$ cat config.mk
export PLATFORM = asap7
export DESIGN_NAME = hermes_local_injector
export DESIGN_NICKNAME = d
export VERILOG_FILES = /design/src/rtl/hermes_local_injector.sv
export SDC_FILE = /design/constraint.sdc
export NUM_CORES = 1
export LEC_CHECK = 0
export BUFFER_PORTS_ARGS = -buffer_cell BUFx4_ASAP7_75t_R
export CORE_AREA = 0.8 0.8 10.8 11
export CORNER = BC
export CTS_BUF_LIST = BUFx4_ASAP7_75t_R BUFx8_ASAP7_75t_R
export DETAILED_ROUTE_END_ITERATION = 8
export DIE_AREA = 0 0 11.6 11.8
export GPL_TIMING_DRIVEN = 1
export HOLD_SLACK_MARGIN = 3.0
export PLACE_DENSITY = 0.82
export SETUP_SLACK_MARGIN = 15.0
export SLEW_MARGIN = 20
export SYNTH_ARGS = -nofsm -noshare
export SYNTH_HDL_FRONTEND = slang
export SYNTH_SLANG_ARGS = --single-unit
export TNS_END_PERCENT = 20
$ cat constraint.sdc
# times in ps, capacitances in fF
create_clock -name clk_i -period 220 [get_ports clk_i]
set_input_delay 44 -clock clk_i [delete_from_list [all_inputs] [get_ports clk_i]]
set_output_delay 44 -clock clk_i [all_outputs]
set_load 0.5 [all_outputs]
$ cat src/rtl/hermes_local_injector.sv
// Hermes LOCAL-port packet source: turns a descriptor plus payload stream into
// header, size and payload flits behind a single registered flit slot under credit flow control.
module hermes_local_injector #(
    parameter int FLIT_SIZE = 32,
    parameter int SIZE_W    = 16
) (
    input  logic                 clk_i,
    input  logic                 rst_ni,
    input  logic                 req_valid_i,
    output logic                 req_ready_o,
    input  logic [15:0]          req_target_i,
    input  logic [SIZE_W-1:0]    req_size_i,
    input  logic                 pl_valid_i,
    output logic                 pl_ready_o,
    input  logic [FLIT_SIZE-1:0] pl_data_i,
    output logic                 tx_o,
    input  logic                 credit_i,
    output logic [FLIT_SIZE-1:0] data_o,
    output logic                 pkt_done_o,
    output logic                 busy_o,
    output logic [1:0]           state_o
);

    // Handshakes: a transfer happens on the rising edge where valid && ready;
    // ready never depends on valid, and valid/data hold until the transfer.
    typedef enum logic [1:0] {
        ST_IDLE    = 2'd0,
        ST_SIZE    = 2'd1,
        ST_PAYLOAD = 2'd2
    } state_t;

    state_t                state;
    logic [SIZE_W-1:0]     size_q;
    logic [SIZE_W-1:0]     remaining;
    logic                  last_q;

    logic                  slot_free;
    logic                  req_fire;
    logic                  pl_fire;
    logic                  last_accepted;
    logic                  load;
    logic [FLIT_SIZE-1:0]  load_data;
    logic                  load_last;

    assign slot_free     = !tx_o || credit_i;
    assign req_ready_o   = rst_ni && (state == ST_IDLE) && slot_free;
    assign pl_ready_o    = (state == ST_PAYLOAD) && slot_free;
    assign req_fire      = req_valid_i && req_ready_o;
    assign pl_fire       = pl_valid_i && pl_ready_o;
    assign last_accepted = tx_o && credit_i && last_q;
    assign state_o       = state;

    // Selects what, if anything, enters the flit slot on the coming edge.
    always_comb begin
        load      = 1'b0;
        load_data = '0;
        load_last = 1'b0;
        case (state)
            ST_IDLE: begin
                if (req_fire) begin
                    load      = 1'b1;
                    load_data = FLIT_SIZE'(req_target_i);
                end
            end
            ST_SIZE: begin
                if (slot_free) begin
                    load      = 1'b1;
                    load_data = FLIT_SIZE'(size_q);
                    load_last = (size_q == '0);
                end
            end
            ST_PAYLOAD: begin
                if (pl_fire) begin
                    load      = 1'b1;
                    load_data = pl_data_i;
                    load_last = (remaining == SIZE_W'(1));
                end
            end
            default: begin
                load = 1'b0;
            end
        endcase
    end

    always_ff @(posedge clk_i or negedge rst_ni) begin
        if (!rst_ni) begin
            state      <= ST_IDLE;
            size_q     <= '0;
            remaining  <= '0;
            tx_o       <= 1'b0;
            data_o     <= '0;
            last_q     <= 1'b0;
            pkt_done_o <= 1'b0;
            busy_o     <= 1'b0;
        end else begin
            if (load) begin
                tx_o   <= 1'b1;
                data_o <= load_data;
                last_q <= load_last;
            end else if (slot_free) begin
                tx_o   <= 1'b0;
                last_q <= 1'b0;
            end

            pkt_done_o <= last_accepted;

            // A descriptor accepted on the same edge as the last flit keeps busy high.
            if (req_fire) begin
                busy_o <= 1'b1;
            end else if (last_accepted) begin
                busy_o <= 1'b0;
            end

            case (state)
                ST_IDLE: begin
                    if (req_fire) begin
                        size_q <= req_size_i;
                        state  <= ST_SIZE;
                    end
                end
                ST_SIZE: begin
                    if (slot_free) begin
                        if (size_q == '0) begin
                            state <= ST_IDLE;
                        end else begin
                            remaining <= size_q;
                            state     <= ST_PAYLOAD;
                        end
                    end
                end
                ST_PAYLOAD: begin
                    if (pl_fire) begin
                        remaining <= remaining - SIZE_W'(1);
                        if (remaining == SIZE_W'(1)) begin
                            state <= ST_IDLE;
                        end
                    end
                end
                default: begin
                    state <= ST_IDLE;
                end
            endcase
        end
    end

endmodule

==> summary.md, run 1 <==
| Metric | Value |
|---|---|
| Layout Skew | `3.04 ps` |
| Pwr per Cell Area | `15100 nW/µm²` |
| Setup_tns | `0 ps` |
| Multi-input logic area | `21.9 µm²` |
| Vias in the first global route | `4177` |
| Syn avg cell area | `0.145 µm²` |
| Syn Inst Count | `370` |
| Post-route minimum period | `201 ps` |
| Max-cap check violation count | `0` |
| Ys async rst share | `100%` |
| Chip Height | `11.8 µm` |
| Critical Path Source Type | `register` |
| IO buf count | `107` |
| Wire per inst | `1.93 µm` |
| Crit Path Class | `register to output pin` |
| Commonest non-fill, non-tap cells in the layout | `BUFx4, DFFASRHQNx1, TIEHIx1` |
| Die Wd | `11.6 µm` |
| Max frequency | `4960 MHz` |
| Starting Density | `53.9%` |
| Final HPWL DP | `939 µm` |
| CTS tree | `done` |
| Post-DRT Antenna Nets | `0` |
| CTS clock-pin slew for the worst setup and hold paths | `17 ps` |
| Relative max-transition margin | `52.3%` |
| Status | `complete, no violations` |
| DRC | `0` |
| Hold Crit Class | `input pin to register` |
| CTS Buffer Depth | `2` |
| Worst EP required | `176 ps` |
| Vias per inst | `6.87` |
| Skew-Pair Late Insertion Delay | `47 ps` |
| Synth cell types | `32` |
| DR iter-0 viols | `163` |
| Largest net degree at the start of global routing | `71` |
| Worst-case vdd ir drop | `6.56 mV` |
| Int Power | `759 µW` |
| CTS root buf | `BUFx4` |
| Hold_buf cts | `0` |
| Synth Warn # | `1` |
| Remaining Overflow, GRT | `0` |
| Most common cell after layout, fill and taps aside | `BUFx4` |
| Top_reg_cell synth | `DFFASRHQNx1` |
| Number of fill cells | `515` |
| GRT Overall Usage | `11.4%` |
| DRT Pass-1 Iters | `4` |
| Rows | `37` |
| Htree depth | `3` |
| Core box area | `99.8 µm²` |
| Final setup fails | `0` |
| Vias | `4385` |
| Seq/Total Area, Yosys | `49.3%` |
| Unrepaired setup endpoints after global routing | `true` |
| Area Overhead vs Synth | `33.4%` |
| Crit. End Element | `output pin` |
| Synth top area cells | `DFFASRHQNx1, INVx1, AO222x2` |
| Leak Pwr | `0.0389 µW` |
| Seq cells post-synth | `70` |
| Clock sink count | `70` |
| Clk pwr share | `27.0%` |
| # diodes | `0` |
| Share of layout cells above drive strength 1 | `36.7%` |
| Hold Vio Cnt, Final | `0` |
| Sequential Power Share | `45.8%` |
| Switching Share | `29.8%` |
| FF+latch area | `26.5 µm²` |
| Largest area contributor in the netlist | `DFFASRHQNx1` |
| CP Launch Point | `tx_o` |
| RePlAce Congestion | `0.597` |
| Max-slew violations | `0` |
| Total CTS buffers | `9` |
| Final period util | `91.6%` |
| Yosys top cell area share | `49.3%` |
| Die area | `137 µm²` |
| Net switching power | `323 µW` |
| DRT Wirelength | `1.23 mm` |
| I/O pins | `108` |
| Total power | `1080 µW` |
| Comb pwr share | `27.2%` |
| CP max FO | `7` |
| Slew @ Worst Pin | `153 ps` |
| Crit path DAT | `157 ps` |
| Reg-to-reg critical path startpoint | `size_q[1]` |
| Layout Nets | `628` |
| Mapped Area | `53.8 µm²` |
| First-pass GRT wire length | `1.99 mm` |
| Worst hold start | `req_size_i[3]` |
worst paths after layout:
check	cells past startpoint	to	slack, ps
worst max-delay path	3	req_ready_o	19
worst min-delay path	2	size_q[3]	14
worst max register to register	6	remaining[15]	21
worst min register to register	1	remaining[11]	38
max in group asynchronous	2	size_q[11]	144
min in group asynchronous	2	data_o[8]	43
state kept, by name (all words and copies together) (netlist names):
| register | cells |
|---|---|
| data_o | 32 |
| remaining | 16 |
| size_q | 16 |
| state_o | 2 |
| busy_o | 1 |
| last_q | 1 |
| pkt_done_o | 1 |
| tx_o | 1 |
Yosys cell counts, types with 2 or more instances:
cell type,instances
OAI21x1,3
OR3x1,4
AO222x2,16
NOR2x1,21
AND2x2,12
BUFx3,10
NAND2x1,24
AO221x1,3
AO22x1,3
AO21x1,30
AOI22x1,5
BUFx2,13
AND5x1,3
AO32x1,21
INVx1,68
AOI21x1,3
AND4x1,14
OA21x2,21
INVx2,2
OR4x1,2
AND3x1,12
DFFASRHQNx1,70
per-stage QoR:
step                instance area [µm²]  setup WS (ps)  cells  util (%)  hold WS, ps
finish                             71.8           18.6    638      71.9         14.4
global placement                   70.1           17.0    619      70.2         38.2
floorplan                          56.8           16.6    439         -         27.1
CTS                                71.7           14.3    637      71.8         14.0
global route                       71.8           13.8    638      71.9         11.9
detailed placement                 70.1           12.7    619      70.2         38.2
critical path, cell delays in order (launching register included):
cell,delay (ps)
DFFASRHQNx1,44
OR2x2,24
AND4x1,24
BUFx4,18
power by group through the flow:
| stage | clock [µW] | sequential [µW] | combinational (µW) |
|---|---|---|---|
| global placement | 0 | 505 | 290 |
| finish | 292 | 495 | 295 |
| CTS | 295 | 495 | 294 |
| detailed placement | 0 | 504 | 294 |
| floorplan | 0 | 501 | 162 |
| global route | 309 | 497 | 308 |
layout make-up:
type	count	area share, %
timing repair buffer	134	18.9
tie	70	4.27
inverter	70	4.31
multi-input combinational	204	30.6
clock buffer	11	1.56
sequential	70	37.0
clock inverter	5	0.427
tap	74	3.01
repair_timing:
| action | in CTS | in global routing |
|---|---|---|
| endpoints found under the hold margin | 0 | 0 |
| endpoints found under the setup margin | 2 | 7 |
| setup buffers | 2 | 1 |
| resized for setup | 0 | 1 |
| pin swaps | 0 | 1 |
metal layers:
layer | part of all wire [%] | routed length (µm) | GRT usage (%) | vias to the layer above
M1 | - | - | - | 1602
M2 | 32 | 393 | 25.0 | 2311
M3 | 50 | 621 | 23.4 | 387
M4 | 12 | 151 | 3.05 | 85
M5 | 5.4 | 66 | 4.55 | 0
M6 | 0 | 0 | 0 | 0
M7 | 0 | 0 | 0 | -
cell families after synthesis:
| logic type | Yosys count | share of synthesized area [%] |
|---|---|---|
| AOI/OAI and AO/OA | 107 | 23.7 |
| xor gates and xnor gates | 1 | 0.298 |
| buffers and inverters | 95 | 9.89 |
| DFF | 70 | 49.3 |
| other | 1 | 0.0813 |
| and+or+nand+nor | 96 | 16.8 |
Note: power is estimated with default switching activity, not from simulation.
==> run 2, diff against run 1 <==
--- a/config.mk
+++ b/config.mk
@@ -6,6 +6,7 @@
 export NUM_CORES = 1
 export LEC_CHECK = 0
 export BUFFER_PORTS_ARGS = -buffer_cell BUFx4_ASAP7_75t_R
+export CAP_MARGIN = 15
 export CORE_AREA = 0.8 0.8 10.8 11
 export CORNER = BC
 export CTS_BUF_LIST = BUFx4_ASAP7_75t_R BUFx8_ASAP7_75t_R
==> constraint.sdc (replaced) <==
# times in ps, capacitances in fF
create_clock -name clk_i -period 220 [get_ports clk_i]
set_input_delay 11 -clock clk_i [delete_from_list [all_inputs] [get_ports clk_i]]
set_output_delay 11 -clock clk_i [all_outputs]
set_load 0.5 [all_outputs]
==> run 2 against run 1 <==
Net effect:
- sequential power about the same
- non-clock buffer count rose by 103
- core utilization rose by 7.6 points
- cell area rose by 11%
- hold slack worse by 10 ps
- critical path depth rose by 3
- global-route usage grew 2.0 points
- clock power up 7.2%
- power increased by 5.7%
- worst setup slack got worse by 10 ps
- critical path type is now register to register
- highest routed layer is now M7
==> summary.md, run 2 (synthesis gave the netlist of run 1 again) <==
| Metric | Value |
|---|---|
| Core box area | `99.8 µm²` |
| Status | `complete, no violations` |
| Hold Crit Class | `input pin to register` |
| Worst EP required | `254 ps` |
| Share of layout cells above drive strength 1 | `46.8%` |
| Largest net degree at the start of global routing | `61` |
| CP Launch Point | `tx_o` |
| Htree depth | `3` |
| Critical path's slowest cell | `DFFASRHQNx1` |
| Buf+Inv Stages, Crit Path | `2` |
| CP max FO | `35` |
| Worst-case vdd ir drop | `5.54 mV` |
| Hold Vio Cnt, Final | `0` |
| Final Util | `79.5%` |
| DRT Wirelength | `1.51 mm` |
| Chip Height | `11.8 µm` |
| CTS clock-pin slew for the worst setup and hold paths | `19 ps` |
| Reg-to-reg critical path startpoint | `tx_o` |
| Max frequency | `4730 MHz` |
| GRT Overall Usage | `13.3%` |
| Crit Path Class | `register to register` |
| Crit path cell chain | `OR2x2, AND5x2, BUFx6f, BUFx3, NOR2x1, AO21x1` |
| Rows | `37` |
| Max-cap check violation count | `0` |
| Critical Path Source Type | `register` |
| Die Wd | `11.6 µm` |
| Layout Skew | `3.47 ps` |
| GR M4 Demand/Resource | `3.00%` |
| Top cell family by delay on the critical path | `simple AND/OR/NAND/NOR gates` |
| Skew-Pair Late Insertion Delay | `47 ps` |
| R2R cell count | `6` |
| Crit path DAT | `245 ps` |
| Vias | `5160` |
| CTS tree | `done` |
| Pwr per Cell Area | `14400 nW/µm²` |
| Final setup fails | `0` |
| GR Util M3 | `29.3%` |
| Vias per inst | `6.96` |
| DRT Pass-1 Iters | `4` |
| RePlAce Congestion | `0.609` |
| Vias in the first global route | `4756` |
| Most common cell after layout, fill and taps aside | `BUFx4` |
| Wire per inst | `2.03 µm` |
| Layout Nets | `731` |
| CTS Buffer Depth | `2` |
| Layer carrying the most global-route usage | `M3` |
| Leak Pwr | `0.0433 µW` |
| R2r endpoint | `size_q[8]` |
| IO buf count | `107` |
| Placed inst area | `69.5 µm²` |
| Post-DRT Antenna Nets | `0` |
| Final HPWL DP | `947 µm` |
| Critical Path Max Stage Delay | `43 ps` |
| Starting Density | `53.9%` |
| Setup_tns | `0 ps` |
| Remaining Overflow, GRT | `0` |
| Relative max-transition margin | `54.8%` |
| Reg-to-reg setup timing slack | `8 ps` |
| Total power | `1140 µW` |
| DR iter-0 viols | `139` |
| Routing usage on M2 | `28.0%` |
| Crit path to | `size_q[8]` |
| Post-route minimum period | `212 ps` |
| Slew @ Worst Pin | `145 ps` |
| Crit. End Element | `register` |
| Die area | `137 µm²` |
| I/O pins | `108` |
| Max-slew violations | `0` |
| Unrepaired setup endpoints after global routing | `true` |
| Area Overhead vs Synth | `47.4%` |
| Max reg flops | `32` |
| Final period util | `96.2%` |
| Total CTS buffers | `9` |
| Largest Register | `data_o` |
| DRC | `0` |
| Commonest non-fill, non-tap cells in the layout | `BUFx4, BUFx2, DFFASRHQNx1, TIEHIx1, INVx1` |
| Critical path depth | `6` |
| Number of fill cells | `406` |
| CTS root buf | `BUFx4` |
| Final Cell Area | `79.3 µm²` |
| Biggest regs | `data_o x32, remaining x16, size_q x16` |
| First-pass GRT wire length | `2.32 mm` |
| Clock sink count | `70` |
| # diodes | `0` |
[run 2: worst reg2reg max path: stages, from the launching register on]
cell	delay, ps
DFFASRHQNx1	43
OR2x2	27
AND5x2	28
BUFx6f	20
BUFx3	47
NOR2x1	19
AO21x1	15
[run 2: timing repair]
| item | CTS | global route |
|---|---|---|
| setup buffers | 5 | 1 |
| resized for setup | 0 | 3 |
| hold endpoints to repair | 61 | 4 |
| endpoints found under the setup margin | 5 | 39 |
| hold buffers | 100 | 4 |
[run 2: layout make-up]
| type | count | area (µm²) | area share, % |
|---|---|---|---|
| inverter | 70 | 3.09 | 3.90 |
| tap | 74 | 2.16 | 2.72 |
| timing repair buffer | 237 | 20.9 | 26.3 |
| clock inverter | 6 | 0.437 | 0.551 |
| multi-input combinational | 204 | 22.0 | 27.8 |
| tie | 70 | 3.06 | 3.86 |
| clock buffer | 10 | 1.09 | 1.38 |
| sequential | 70 | 26.5 | 33.5 |
[run 2: metal layers]
layer	wire, µm	part of all wire (%)
M2	433	29
M3	805	53
M4	193	13
M5	66	4.4
M6	2	0.13
M7	4	0.27
[run 2: how the worst min path moves through the flow]
stage / from / to / slack, ps / cells after the start
2_1_floorplan: rst_ni / busy_o / -6 / 0
3_3_place_gp: rst_ni / data_o[15] / 20 / 1
3_5_place_dp: rst_ni / data_o[12] / 20 / 1
4_1_cts: req_target_i[1] / data_o[1] / 3 / 3
5_1_grt: req_size_i[3] / size_q[3] / 3 / 4
6_report: req_size_i[13] / size_q[13] / 4 / 4
[run 2: per-stage QoR]
stage	setup WS (ps)	instances	hold WS, ps
final	8.42	741	4.23
after CTS	15.9	736	3.14
after floorplan	16.6	439	-5.90
after detailed placement	14.8	615	20.1
after global placement	20.9	615	20.1
after global routing	7.48	741	2.80
[run 2: where the power goes]
group | switching, µW | internal [µW] | total (µW) | leakage (µW)
combinational | 131 | 206 | 337 | 0.0338
clock | 181 | 131 | 313 | 0.00113
sequential | 40.1 | 454 | 494 | 0.00837
total | 352 | 792 | 1140 | 0.0433
